--- config.mk ---
export PLATFORM = asap7
export DESIGN_NAME = alu_scheduler
export DESIGN_NICKNAME = d
export VERILOG_FILES = /design/src/rtl/alu_scheduler.sv
export SDC_FILE = /design/constraint.sdc
export NUM_CORES = 1
export LEC_CHECK = 0
export BUFFER_PORTS_ARGS = -buffer_cell BUFx4_ASAP7_75t_R
export CAP_MARGIN = 20
export CELL_PAD_IN_SITES_DETAIL_PLACEMENT = 0
export CELL_PAD_IN_SITES_GLOBAL_PLACEMENT = 1
export CORE_MARGIN = 1
export CORE_UTILIZATION = 38
export CORNER = BC
export DETAILED_ROUTE_END_ITERATION = 7
export PLACE_DENSITY_LB_ADDON = 0.15
export RECOVER_POWER = 100
export SYNTH_ARGS = -nofsm -noshare
export SYNTH_HDL_FRONTEND = slang
export SYNTH_SLANG_ARGS = --single-unit
--- constraint.sdc ---
# times in ps, capacitances in fF
create_clock -name clk -period 290 [get_ports clk]
set_input_delay 58 -clock clk [delete_from_list [all_inputs] [get_ports clk]]
set_output_delay 58 -clock clk [all_outputs]
set_load 0.5 [all_outputs]
--- src/rtl/alu_scheduler.sv ---
// Two-requester round-robin scheduler that drives an external ALU and returns results.
// Optional EXEC timeout abort is enabled by defining ALU_SCHED_TIMEOUT_EN.
module alu_scheduler #(
  parameter int unsigned TIMEOUT_CYCLES = 64
) (
  input  logic        clk,
  input  logic        rst_n,
  input  logic [1:0]  req_valid,
  input  logic [31:0] req0_first,
  input  logic [31:0] req0_second,
  input  logic [1:0]  req0_op,
  input  logic [31:0] req1_first,
  input  logic [31:0] req1_second,
  input  logic [1:0]  req1_op,
  output logic [1:0]  req_ready,
  output logic [1:0]  resp_valid,
  input  logic [1:0]  resp_ready,
  output logic [31:0] resp_result,
  output logic        resp_zero,
  output logic        resp_error,
  output logic [31:0] alu_input_first,
  output logic [31:0] alu_input_second,
  output logic [1:0]  alu_op,
  input  logic [31:0] alu_result,
  input  logic        alu_zero,
  input  logic        alu_op_done
);

  localparam logic [1:0] OpSub = 2'b01;
  localparam logic [1:0] OpMul = 2'b10;
  localparam logic [1:0] OpNop = 2'b11;

`ifdef ALU_SCHED_TIMEOUT_EN
  localparam int unsigned CntW = $clog2(TIMEOUT_CYCLES) + 1;
`else
  // Only "past the first EXEC cycle" is needed, so a single saturating bit suffices.
  localparam int unsigned CntW = 1;
  logic unused_timeout_cycles;
  assign unused_timeout_cycles = ^TIMEOUT_CYCLES;
`endif

  typedef enum logic [1:0] {StIdle, StExec, StResp} state_e;

  state_e          state_q, state_d;
  logic            rr_q, rr_d;
  logic            owner_q, owner_d;
  logic [1:0]      op_q, op_d;
  logic [31:0]     first_q, first_d;
  logic [31:0]     second_q, second_d;
  logic [CntW-1:0] cnt_q, cnt_d;
  logic [31:0]     result_q, result_d;
  logic            zero_q, zero_d;
`ifdef ALU_SCHED_TIMEOUT_EN
  logic            error_q, error_d;
`endif

  logic [1:0] grant;
  logic       done_now;

  always_ff @(posedge clk or negedge rst_n) begin
    if (!rst_n) begin
      state_q  <= StIdle;
      rr_q     <= 1'b0;
      owner_q  <= 1'b0;
      op_q     <= OpNop;
      first_q  <= '0;
      second_q <= '0;
      cnt_q    <= '0;
      result_q <= '0;
      zero_q   <= 1'b0;
`ifdef ALU_SCHED_TIMEOUT_EN
      error_q  <= 1'b0;
`endif
    end else begin
      state_q  <= state_d;
      rr_q     <= rr_d;
      owner_q  <= owner_d;
      op_q     <= op_d;
      first_q  <= first_d;
      second_q <= second_d;
      cnt_q    <= cnt_d;
      result_q <= result_d;
      zero_q   <= zero_d;
`ifdef ALU_SCHED_TIMEOUT_EN
      error_q  <= error_d;
`endif
    end
  end

  // rr_q set means requester 1 wins a tie.
  always_comb begin
    grant = 2'b00;
    if (state_q == StIdle) begin
      unique case (req_valid)
        2'b01:   grant = 2'b01;
        2'b10:   grant = 2'b10;
        2'b11:   grant = rr_q ? 2'b10 : 2'b01;
        default: grant = 2'b00;
      endcase
    end
  end

  assign done_now = (op_q == OpMul) ? ((cnt_q != '0) && alu_op_done) : (cnt_q != '0);

  always_comb begin
    state_d  = state_q;
    rr_d     = rr_q;
    owner_d  = owner_q;
    op_d     = op_q;
    first_d  = first_q;
    second_d = second_q;
    cnt_d    = cnt_q;
    result_d = result_q;
    zero_d   = zero_q;
`ifdef ALU_SCHED_TIMEOUT_EN
    error_d  = error_q;
`endif
    unique case (state_q)
      StIdle: begin
        cnt_d = '0;
        if (grant != 2'b00) begin
          owner_d  = grant[1];
          rr_d     = ~grant[1];
          op_d     = grant[1] ? req1_op : req0_op;
          first_d  = grant[1] ? req1_first : req0_first;
          second_d = grant[1] ? req1_second : req0_second;
          if (op_d == OpNop) begin
            state_d  = StResp;
            result_d = '0;
            zero_d   = 1'b1;
`ifdef ALU_SCHED_TIMEOUT_EN
            error_d  = 1'b0;
`endif
          end else begin
            state_d = StExec;
          end
        end
      end
      StExec: begin
`ifdef ALU_SCHED_TIMEOUT_EN
        cnt_d = cnt_q + 1'b1;
`else
        cnt_d = 1'b1;
`endif
        if (done_now) begin
          state_d  = StResp;
          result_d = alu_result;
          zero_d   = (op_q == OpMul) ? (alu_result == '0) : alu_zero;
`ifdef ALU_SCHED_TIMEOUT_EN
          error_d  = 1'b0;
        end else if (cnt_q == CntW'(TIMEOUT_CYCLES - 1)) begin
          state_d  = StResp;
          result_d = '0;
          zero_d   = 1'b0;
          error_d  = 1'b1;
`endif
        end
      end
      StResp: begin
        if (resp_ready[owner_q]) begin
          state_d = StIdle;
        end
      end
      default: state_d = StIdle;
    endcase
  end

  always_comb begin
    req_ready        = grant;
    resp_valid       = 2'b00;
    resp_result      = '0;
    resp_zero        = 1'b0;
    resp_error       = 1'b0;
    alu_op           = OpNop;
    alu_input_first  = '0;
    alu_input_second = '0;
    if (state_q == StResp) begin
      resp_valid  = owner_q ? 2'b10 : 2'b01;
      resp_result = result_q;
      resp_zero   = zero_q;
`ifdef ALU_SCHED_TIMEOUT_EN
      resp_error  = error_q;
`endif
    end
    if (state_q == StExec) begin
      alu_op           = op_q;
      alu_input_first  = first_q;
      alu_input_second = (op_q == OpSub) ? (~second_q + 32'd1) : second_q;
    end
  end

endmodule

# [Yosys cells after proc, flatten, opt, wreduce, memory -nomap -nowiden]
# Index checks and enable logic that the tools add are counted.
[word_totals] reg_bits=104 in_bits=172 output_inout_bits=104 word_cells=65
[classes] addsub=1 n_lt_le_gt_ge=1 n_eq_ne=12 muxes=32 bitwise_logic=2 n_reduce_logical=8
[ops] cell="32-bit 2-to-1 mux" count=9
[ops] cell="32-bit one-hot mux with 2 select lines" count=1
[ops] cell="32-bit by 1-bit adder with 32-bit output (second input constant)" count=1
[ops] cell="32-bit zero test" count=1
[ops] cell="32-bit inverter" count=1
[ops] cell="2-bit 2-to-1 mux" count=10
[ops] cell="2-bit one-hot mux with 3 select lines" count=2
[ops] cell="2-bit == test (second input constant)" count=5
[ops] cell="1-bit 2-to-1 mux" count=8
[ops] cell="2-bit by 1-bit == test with 1-bit output (second input constant)" count=3
[ops] cell="2-bit by 1-bit != test with 1-bit output (second input constant)" count=2
[ops] cell="2-bit != test (second input constant)" count=2
[ops] cell="1-bit one-hot mux with 2 select lines" count=2
[ops] cell="4-bit AND reduction" count=1
[ops] cell="2-bit nonzero test" count=2
[ops] cell="3-bit AND reduction" count=1
[ops] cell="2-bit zero test" count=1
[ops] cell="1-bit by 2-bit less-than comparator with 1-bit output (second input constant)" count=1
[ops] cell="2-bit AND reduction" count=1
[ops] cell="1-bit logical AND" count=1
[ops] cell="1-bit inverter" count=1

# [Logic depth before layout (Yosys ltp)]
# Gate-level depths: netlist (run 1).
[logic_depth] depth_word=8 ltp_mapped=9 depth_no_buf=6

# [Worst setup path after synthesis (run 1)]
# Ideal clock, no wire load.
[synth_timing] path_kind="register -> output" start="reg second_q[0]" end="out alu_input_second[9]" t_arrival_ps=200.8 t_required_ps=232.0 path_slack_ps=31.2 path_stages_with_launch=8 path_buffers=2 cell_sequence="DFFASRHQNx1 > AND4x2 > AND4x1 > BUFx3 > BUFx6f > AO21x1 > XOR2x2 > AND2x2"
[synth_via] elab_chain_cells=4
[synth_lines] element="start, declared" line_no="49" source="logic [31:0] second_q, second_d;"
[synth_lines] element="start signal, assigned" line_no="80" source="second_q <= second_d;"
[synth_lines] element="32-bit inverter" line_no="188" source="alu_input_second = (op_q == OpSub) ? (~second_q + 32'd1) : second_q;"
[synth_lines] element="32-bit by 1-bit adder with 32-bit output" line_no="188"
[synth_lines] element="32-bit 2-to-1 mux" line_no="188"
[synth_lines] element="32-bit 2-to-1 mux" line_no="185" source="if (state_q == StExec) begin"
[synth_lines] element="end, declared" line_no="22" source="output logic [31:0] alu_input_second,"
# No other way between the ends.

# [Worst setup path in the final report (run 1)]
[layout_timing] start="reg second_q[2]" end="out alu_input_second[27]"
# The elaborated chain is that of the path after synthesis.

==> key figures, run 1 <==
Finish
  – Layout area overhead: 41.0%
  – Area of the multi-input gates: 51.5 sq um
  – Fin cells: 1268
  – Share of cells above drive strength 1: 40.8%
  – Final net count: 1318
  – Fillers: 1491
  – Diodes inserted: 0
  – FF+latch area: 39.4 sq um
  – Final core occ: 54.6%

Flow run
  – Max-cap violations: 0

Clock tree
  – Clock Sinks: 104
  – Number of hold buffers added after cts: 0
  – CTS max path bufs: 2
  – Skew-Pair Late Insertion Delay: 51 ps
  – Clk slew on worst S/H paths: 27 ps
  – Num CTS Buffers: 9
  – Clk root buf: BUFx4
  – H-tree levels: 3
  – CTS tree: built

Worst setup path
  – CP Capture Type: output port
  – Reg-to-Reg Start: state_q[0]
  – Crit Path Max Fanout: 4
  – Crit Path Class: register to output port
  – Critical Path RT: 232 ps
  – Startpoint class of the critical path: register
  – Crit path launch: second_q[2]
  – Worst r2r dst: second_q[22]
  – R2R setup slack: 3 ps
  – Register-to-Register Path Depth: 7
  – Critical path arrival: 253 ps

Timing
  – Final Slew Violations: 0
  – Slew margin rel.: 33.5%
  – Final period utilization: 107%
  – Setup Viol. Count Final: 27
  – Post-layout min period: 311 ps
  – Setup TNS: -303 ps
  – Hold Vio Cnt, Final: 0
  – RSZ-0062 raised after global routing: yes
  – F_max: 3.22 GHz
  – Tightest Pin Transition: 213 ps
  – Layout Skew: 4.14 ps
  – Final setup margin: -21.0 ps

Hold path
  – Tightest Hold Check Type: input pin to async pin

Yosys
  – Post-synth top flop: DFFASRHQNx1
  – Syn. warnings: 1
  – Proportion of netlist area held by the largest area contributor: 39.8%
  – Yosys cell types: 35
  – Post-synthesis cell area: 99.2 sq um
  – Largest area contributor in the netlist: DFFASRHQNx1
  – Mapped Cells: 746
  – Post-synthesis average cell area: 0.133 sq um
  – Largest cells by area after synthesis: DFFASRHQNx1 (40%), AND4x1 (5.6%), NOR2x1 (5.5%)
  – Asr flop ratio synth: 100%
  – Yosys reg bits: 104
  – Sequential area share after synthesis: 39.8%

Route
  – DR WL M4: 396 um
  – Final WL: 2790 um
  – Routed WL per cell: 2.20 um
  – M2 Wirelength: 1020 um
  – Routed vias: 8694
  – Final ANT Viol Nets: 0
  – Residual DRC: 0
  – DR pass1 iterations: 6
  – M3 Wirelength: 1200 um
  – Via density: 6.86
  – 1st-iter DRT viols: 242

Global route
  – Pin count of the biggest net entering global routing: 80
  – Vias in the first global route: 8151
  – GR Overflow Total: 0
  – First-pass GRT wire length: 4260 um
  – GRT Overall Usage: 10.1%

Die
  – DIE HEIGHT: 18.2 um
  – I/O Pins: 276
  – Core Box Area: 256 sq um
  – Initial core utilization: 38.7%
  – Std cell rows: 59
  – Die Span X: 18.2 um
  – Die area: 330 sq um

Run status
  – Failing checks: setup timing
  – Status: complete, but fails checks

Placement
  – Dpl cells: 1212
  – # port buffers: 274
  – Final HPWL DP: 2080 um
  – Pre-CTS setup slack: 14.6 ps
  – RD Place Congestion: 0.571

Power and ir drop
  – Leakage: 78.8 nW
  – PD cells: 25800 nW/um^2
  – Worst VDD drop: 8.13 mV
[repair_timing]
action,4_1_cts,5_1_grt
setup buffers,27,10
endpoints found under the setup margin,29,30
pin swaps,30,13
gates cloned,4,0
gates resized for setup,50,4
[metal layers]
layer  vias to the layer above  GRT usage [%]
M3                         613           17.7
M2                        4615           23.2
M6                           0              0
M7                           -              0
M1                        3297              -
M4                         167           6.12
M5                           2           3.45
[state kept, by name, indices dropped and copies added, names as in the netlist]
name	cells
first_q	32
state_q	2
rr_q	1
op_q	2
cnt_q	1
zero_q	1
result_q	32
owner_q	1
second_q	32
[worst max-delay path: stages, from the launching register on]
cell         delay [ps]
DFFASRHQNx1          46
AND4x2               29
AND4x2               35
BUFx3                19
AND3x1               22
OR3x1                14
AND3x1               17
BUFx4                18
[cell usage in the layout (no fill, tap or decap), types with 2 or more instances in the layout]
| master | count |
|---|---|
| AND5x2 | 2 |
| BUFx4f | 12 |
| NAND2x2 | 2 |
| AND2x2 | 23 |
| OR4x1 | 8 |
| OR5x1 | 2 |
| INVx2 | 2 |
| AND4x2 | 5 |
| OR2x2 | 3 |
| XOR2x1 | 3 |
| OA21x2 | 5 |
| NAND2x1 | 47 |
| OAI21x1 | 17 |
| BUFx4 | 262 |
| AND4x1 | 50 |
| AND5x1 | 5 |
| TIEHIx1 | 104 |
| AO21x1 | 49 |
| OA211x2 | 39 |
| BUFx2 | 10 |
| INVx1 | 78 |
| DFFASRHQNx1 | 104 |
| AND3x1 | 61 |
| BUFx6f | 20 |
| BUFx3 | 58 |
| XOR2x2 | 13 |
| NOR2x1 | 62 |
| AO31x2 | 2 |
| OR3x1 | 21 |
| AO221x1 | 27 |
| INVx4 | 2 |
| AND2x4 | 3 |
| AOI21x1 | 40 |
[cells by family after synthesis]
logic type	Yosys count	share of synthesized area (%)
compound gates	181	20.9
xor+xnor	17	2.79
buf+inv	147	8.95
flops	104	39.8
other cells	2	0.0882
simple gates	295	27.5
[synth_stat cells (2+ instances only)]
cell type / number
DFFASRHQNx1: 104
INVx1: 79
NOR2x1: 62
AND3x1: 61
BUFx2: 56
AND4x1: 54
AO21x1: 49
NAND2x1: 47
AOI21x1: 40
OA211x2: 39
AO221x1: 27
AND2x2: 26
OR3x1: 21
OAI21x1: 17
XOR2x2: 13
OR4x1: 8
AND5x1: 7
OA21x2: 5
BUFx3: 4
BUFx6f: 4
BUFx4f: 3
OR2x2: 3
XOR2x1: 3
AO31x2: 2
OR5x1: 2
[worst max path at each step]
stage                                      end  slack (ps)  cells after the start
final                     alu_input_second[27]         -21                      7
after global routing      alu_input_second[27]         -29                      7
after detailed placement  alu_input_second[21]          15                      7
after global placement    alu_input_second[21]          15                      7
after floorplan            alu_input_second[9]          31                      7
after CTS                 alu_input_second[27]         -20                      7
[area by class of cell]
type	instances	share of cell area, %
Clock buffer	11	0.834
Clock inverter	4	0.250
Inverter	80	2.52
Multi-Input combinational cell	494	36.8
Sequential cell	104	28.2
Tap cell	118	2.46
Tie cell	105	3.28
Timing Repair Buffer	352	25.6
[per-stage QoR]
stage               power [W]  instance area [sq um]  hold WS (ps)
finish                0.00361                    140          16.2
global route          0.00375                    140          19.8
CTS                   0.00358                    139          9.06
detailed placement    0.00316                    133          39.8
global placement      0.00315                    133          39.6
floorplan             0.00265                    104          32.2
[where the power goes]
group	switching (W)	internal, W
Sequential	0.000229	0.000888
Combinational	0.00105	0.00116
Clock	0.000185	0.000104
Total	0.00146	0.00215
No activity file was read; power rests on OpenSTA's default activity.
==> run 2, diff against run 1 <==
--- a/config.mk
+++ b/config.mk
@@ -9,12 +9,13 @@
 export CAP_MARGIN = 20
 export CELL_PAD_IN_SITES_DETAIL_PLACEMENT = 0
 export CELL_PAD_IN_SITES_GLOBAL_PLACEMENT = 1
-export CORE_MARGIN = 1
+export CORE_MARGIN = 3
 export CORE_UTILIZATION = 38
 export CORNER = BC
 export DETAILED_ROUTE_END_ITERATION = 7
-export PLACE_DENSITY_LB_ADDON = 0.15
+export PLACE_DENSITY = 0.89
 export RECOVER_POWER = 100
+export SLEW_MARGIN = 20
 export SYNTH_ARGS = -nofsm -noshare
 export SYNTH_HDL_FRONTEND = slang
 export SYNTH_SLANG_ARGS = --single-unit
==> key figures, run 2 (same netlist as run 1, synthesis figures left out) <==
Global route
  – First-pass GRT wire length: 4860 um
  – GR Overflow Total: 0
  – Vias in the first global route: 8046
  – Pin count of the biggest net entering global routing: 80
  – GRT Overall Usage: 8.06%

Worst setup path
  – Critical Path Most Common Cell: AND4x2
  – CP Buf/Inv Count: 2
  – CP Cell Sequence: AND4x2 > AND4x2 > BUFx3 > AO21x1 > XOR2x2 > AND2x2 > BUFx4
  – Critical Path RT: 232 ps
  – Crit Path Max Fanout: 4
  – CP Capture Type: output port
  – Crit Path Class: register to output port
  – Critical-path top delay cell: DFFASRHQNx1
  – Startpoint class of the critical path: register
  – Slowest stage delay, CP: 47 ps
  – CP top delay family: simple AND/OR/NAND/NOR gates
  – Critical path arrival: 251 ps

Run status
  – Failing checks: setup timing
  – Status: complete, but fails checks

Finish
  – Share of cells above drive strength 1: 40.0%
  – Most frequent cells in the layout: BUFx4 (267), DFFASRHQNx1 (104), TIEHIx1 (104), INVx1 (78), NOR2x1 (62)
  – Diodes inserted: 0
  – Most common cell after layout, fill and taps aside: BUFx4
  – Final Cell Area: 139 sq um
  – Fin cells: 1254
  – Biggest regs: first_q x32, result_q x32, second_q x32
  – Layout area overhead: 40.5%
  – Final net count: 1305

Die
  – Std cell rows: 58
  – I/O Pins: 276
  – Die area: 491 sq um
  – DIE HEIGHT: 22.2 um
  – Die Span X: 22.2 um
  – Core Box Area: 252 sq um
  – Initial core utilization: 39.4%

Clock tree
  – Clk root buf: BUFx4
  – Clock Sinks: 104
  – CTS tree: built
  – H-tree levels: 3
  – CTS max path bufs: 2
  – Clk slew on worst S/H paths: 26 ps
  – Num CTS Buffers: 9
  – Skew-Pair Late Insertion Delay: 51 ps

Route
  – 1st-iter DRT viols: 260
  – Routed WL per cell: 2.70 um
  – DR pass1 iterations: 4
  – Final ANT Viol Nets: 0
  – Via density: 6.99
  – Final WL: 3380 um
  – Routed vias: 8767
  – Residual DRC: 0

Flow run
  – Max-cap violations: 0

Placement
  – RD Place Congestion: 0.548
  – Final HPWL DP: 2720 um
  – Pre-CTS setup slack: 21.2 ps
  – Dpl cells: 1209
  – # port buffers: 274
  – Placed cell area: 134 sq um

Power and ir drop
  – Power Total: 0.00361 W
  – PD cells: 25900 nW/um^2
  – Leakage: 78.6 nW
  – Worst VDD drop: 9.39 mV

Timing
  – F_max: 3.23 GHz
  – Setup Viol. Count Final: 62
  – Final period utilization: 107%
  – Setup TNS: -432 ps
  – RSZ-0062 raised after global routing: yes
  – Slew margin rel.: 45.4%
  – Hold Vio Cnt, Final: 0
  – Tightest Pin Transition: 175 ps
  – Layout Skew: 3.81 ps
  – Final setup margin: -19.1 ps
  – Post-layout min period: 309 ps
  – Final Slew Violations: 0

Hold path
  – Tightest Hold Check Type: input pin to register
==> run 2: cell count changes in the layout (fill, tap and decap cells not counted), sizes merged <==
cell and change:
BUF -13, CKINVDC +1, INV +1, NAND2 -1
==> run 2: stage by stage <==
| step | utilization, % | hold WS [ps] |
|---|---|---|
| 2_1_floorplan | - | 32.2 |
| 3_3_place_gp | 53.0 | 40.0 |
| 5_1_grt | 55.3 | 19.7 |
| 6_report | 55.3 | 24.2 |
| 3_5_place_dp | 53.0 | 40.2 |
| 4_1_cts | 55.4 | 18.6 |
==> run 2: cell type report <==
| type | count | area [sq um] |
|---|---|---|
| clock buffers | 10 | 1.09 |
| multi-input cells | 493 | 51.5 |
| repair buffers | 340 | 35.0 |
| fillers | 1385 | 113 |
| tie cells | 105 | 4.59 |
| flip-flops and latches | 104 | 39.4 |
| well taps | 116 | 3.38 |
| clock inverters | 6 | 0.816 |
| inverters | 80 | 3.53 |
==> run 2: worst paths after layout <==
check                           cells after the start                  end           start  slack, ps
max in group asynchronous                           2                 rr_q           rst_n        134
worst max register to register                      7         second_q[12]      state_q[1]        -11
worst min-delay path                                2          first_q[27]  req0_first[27]         24
worst min register to register                      1               zero_q          zero_q         41
worst max-delay path                                7  alu_input_second[9]     second_q[1]        -19
min in group asynchronous                           1         second_q[31]           rst_n         30
==> run 2: where the power goes <==
| group | internal (W) | switching [W] |
|---|---|---|
| logic | 0.00113 | 0.00104 |
| clock network | 0.000108 | 0.000204 |
| registers | 0.000888 | 0.000237 |
| total | 0.00213 | 0.00148 |
==> run 2: routing by layer <==
| metal | vias up | GRT usage [%] | wire length (um) |
|---|---|---|---|
| M1 | 3271 | - | - |
| M2 | 4628 | 15.7 | 1070 |
| M3 | 675 | 13.3 | 1330 |
| M4 | 185 | 5.82 | 592 |
| M5 | 6 | 5.64 | 392 |
| M6 | 2 | 0 | 0 |
| M7 | - | 0 | 0 |
==> run 2: what timing repair did <==
item | CTS | global route
setup endpoints to repair | 42 | 27
hold buffers | 0 | 0
gates cloned | 2 | 0
pin swaps | 24 | 4
resized for setup | 46 | 3
setup buffers | 26 | 1
==> run 3, diff against run 2 <==
--- a/config.mk
+++ b/config.mk
@@ -9,6 +9,7 @@
 export CAP_MARGIN = 20
 export CELL_PAD_IN_SITES_DETAIL_PLACEMENT = 0
 export CELL_PAD_IN_SITES_GLOBAL_PLACEMENT = 1
+export CORE_ASPECT_RATIO = 1.5
 export CORE_MARGIN = 3
 export CORE_UTILIZATION = 38
 export CORNER = BC
==> key figures, run 3 (same netlist as run 1, synthesis figures left out) <==
Route
  – 1st-iter DRT viols: 290
  – Final ANT Viol Nets: 0
  – Via density: 6.85
  – Residual DRC: 0
  – Routed WL per cell: 2.64 um
  – DR pass1 iterations: 4
  – Final WL: 3350 um
  – Routed vias: 8680

Die
  – DIE HEIGHT: 25.8 um
  – Core Box Area: 255 sq um
  – Std cell rows: 72
  – Initial core utilization: 38.9%
  – I/O Pins: 276
  – Die area: 495 sq um
  – Die Span X: 19.2 um

Worst setup path
  – Slowest stage delay, CP: 45 ps
  – Critical Path Most Common Cell: AND4x2
  – CP top delay family: simple AND/OR/NAND/NOR gates
  – Register-to-Register Path Depth: 8
  – CP Cell Sequence: AND4x2 > AND4x2 > BUFx6f > AND5x2 > OR3x1 > AND3x1 > BUFx4f
  – CP Capture Type: output port
  – Crit Path Max Fanout: 5
  – Worst r2r dst: op_q[0]
  – Startpoint class of the critical path: register
  – CP Buf/Inv Count: 2
  – Critical-path top delay cell: DFFASRHQNx1
  – R2R setup slack: 11 ps
  – Critical Path RT: 232 ps
  – Reg-to-Reg Start: state_q[1]
  – Critical path arrival: 254 ps
  – Crit Path Class: register to output port

Clock tree
  – Number of hold buffers added after cts: 0
  – H-tree levels: 3
  – Clock Sinks: 104
  – Clk slew on worst S/H paths: 22 ps
  – Clk root buf: BUFx4
  – CTS max path bufs: 2
  – CTS tree: built
  – Skew-Pair Late Insertion Delay: 52 ps
  – Num CTS Buffers: 9

Power and ir drop
  – Power Total: 0.00349 W
  – Worst VDD drop: 5.94 mV
  – Leakage: 76.4 nW
  – PD cells: 25300 nW/um^2

Finish
  – Most common cell after layout, fill and taps aside: BUFx4
  – Biggest regs: first_q x32, result_q x32, second_q x32
  – Diodes inserted: 0
  – Final net count: 1294
  – Share of cells above drive strength 1: 39.4%
  – Fillers: 1419
  – Fin cells: 1267
  – Layout area overhead: 39.3%
  – Most frequent cells in the layout: BUFx4 (264), DFFASRHQNx1 (104), TIEHIx1 (104), INVx1 (78), NOR2x1 (62)
  – Final Cell Area: 138 sq um

Timing
  – Setup Viol. Count Final: 24
  – Layout Skew: 5.34 ps
  – Final Slew Violations: 0
  – Hold Vio Cnt, Final: 0
  – RSZ-0062 raised after global routing: yes
  – F_max: 3.21 GHz
  – Tightest Pin Transition: 177 ps
  – Setup TNS: -317 ps
  – Post-layout min period: 312 ps
  – Final setup margin: -21.6 ps
  – Final period utilization: 107%
  – Slew margin rel.: 44.6%

Placement
  – Pre-CTS setup slack: 16.3 ps
  – Final HPWL DP: 2730 um
  – # port buffers: 274
  – Placed cell area: 134 sq um
  – RD Place Congestion: 0.566
  – Dpl cells: 1234

Global route
  – GR Overflow Total: 0
  – GRT Overall Usage: 7.90%
  – Pin count of the biggest net entering global routing: 77
  – Vias in the first global route: 7999
  – First-pass GRT wire length: 4800 um

Run status
  – Failing checks: setup timing
  – Status: complete, but fails checks

Flow run
  – Max-cap violations: 0

Hold path
  – Tightest Hold Check Type: input pin to async pin
-- run 3: final cells by class --
cell class                 count  area [sq um]  share of cell area, %
sequential                   104          39.4                   28.5
clock buffer                  11          1.27                  0.918
inverter                      80          3.53                   2.55
tap                          144          4.20                   3.04
multi-input combinational    493          51.5                   37.3
timing repair buffer         329          33.5                   24.3
clock inverter                 1        0.0729                 0.0528
tie                          105          4.59                   3.32
-- run 3: worst max-delay path by stage --
stage / depth (start not counted) / startpoint / endpoint
after floorplan: 7 / second_q[0] / alu_input_second[9]
after global placement: 7 / second_q[2] / alu_input_second[21]
after detailed placement: 7 / second_q[2] / alu_input_second[21]
after CTS: 7 / second_q[1] / alu_input_second[29]
after global routing: 7 / second_q[1] / alu_input_second[21]
final: 7 / second_q[2] / alu_input_second[21]
-- run 3: metal layers --
metal / part of all wire [%] / vias to the layer above / track usage [%] / wire length (um)
M6: 0 / 0 / 0 / 0
M2: 28 / 4610 / 13.3 / 948
M4: 18 / 186 / 6.80 / 618
M7: 0 / - / 0 / 0
M3: 43 / 639 / 14.2 / 1450
M5: 9.9 / 0 / 5.13 / 332
M1: - / 3245 / - / -
-- run 3: timing repair --
action | CTS | global route
gates cloned | 2 | 0
setup buffers | 14 | 5
endpoints found under the setup margin | 29 | 30
resized for setup | 44 | 7
pin swaps | 29 | 14
-- run 3: report_power, final --
group          total, W  internal, W  switching, W
Sequential      0.00112     0.000888      0.000235
Clock          0.000279     0.000108      0.000171
Combinational   0.00209      0.00106       0.00103
-- run 3: per-stage QoR --
| step | utilization [%] | hold slack, ps |
|---|---|---|
| finish | 54.2 | 20.3 |
| floorplan | - | 32.2 |
| CTS | 54.1 | 12.8 |
| global route | 54.2 | 20.8 |
| global placement | 52.5 | 40.4 |
| detailed placement | 52.5 | 40.6 |
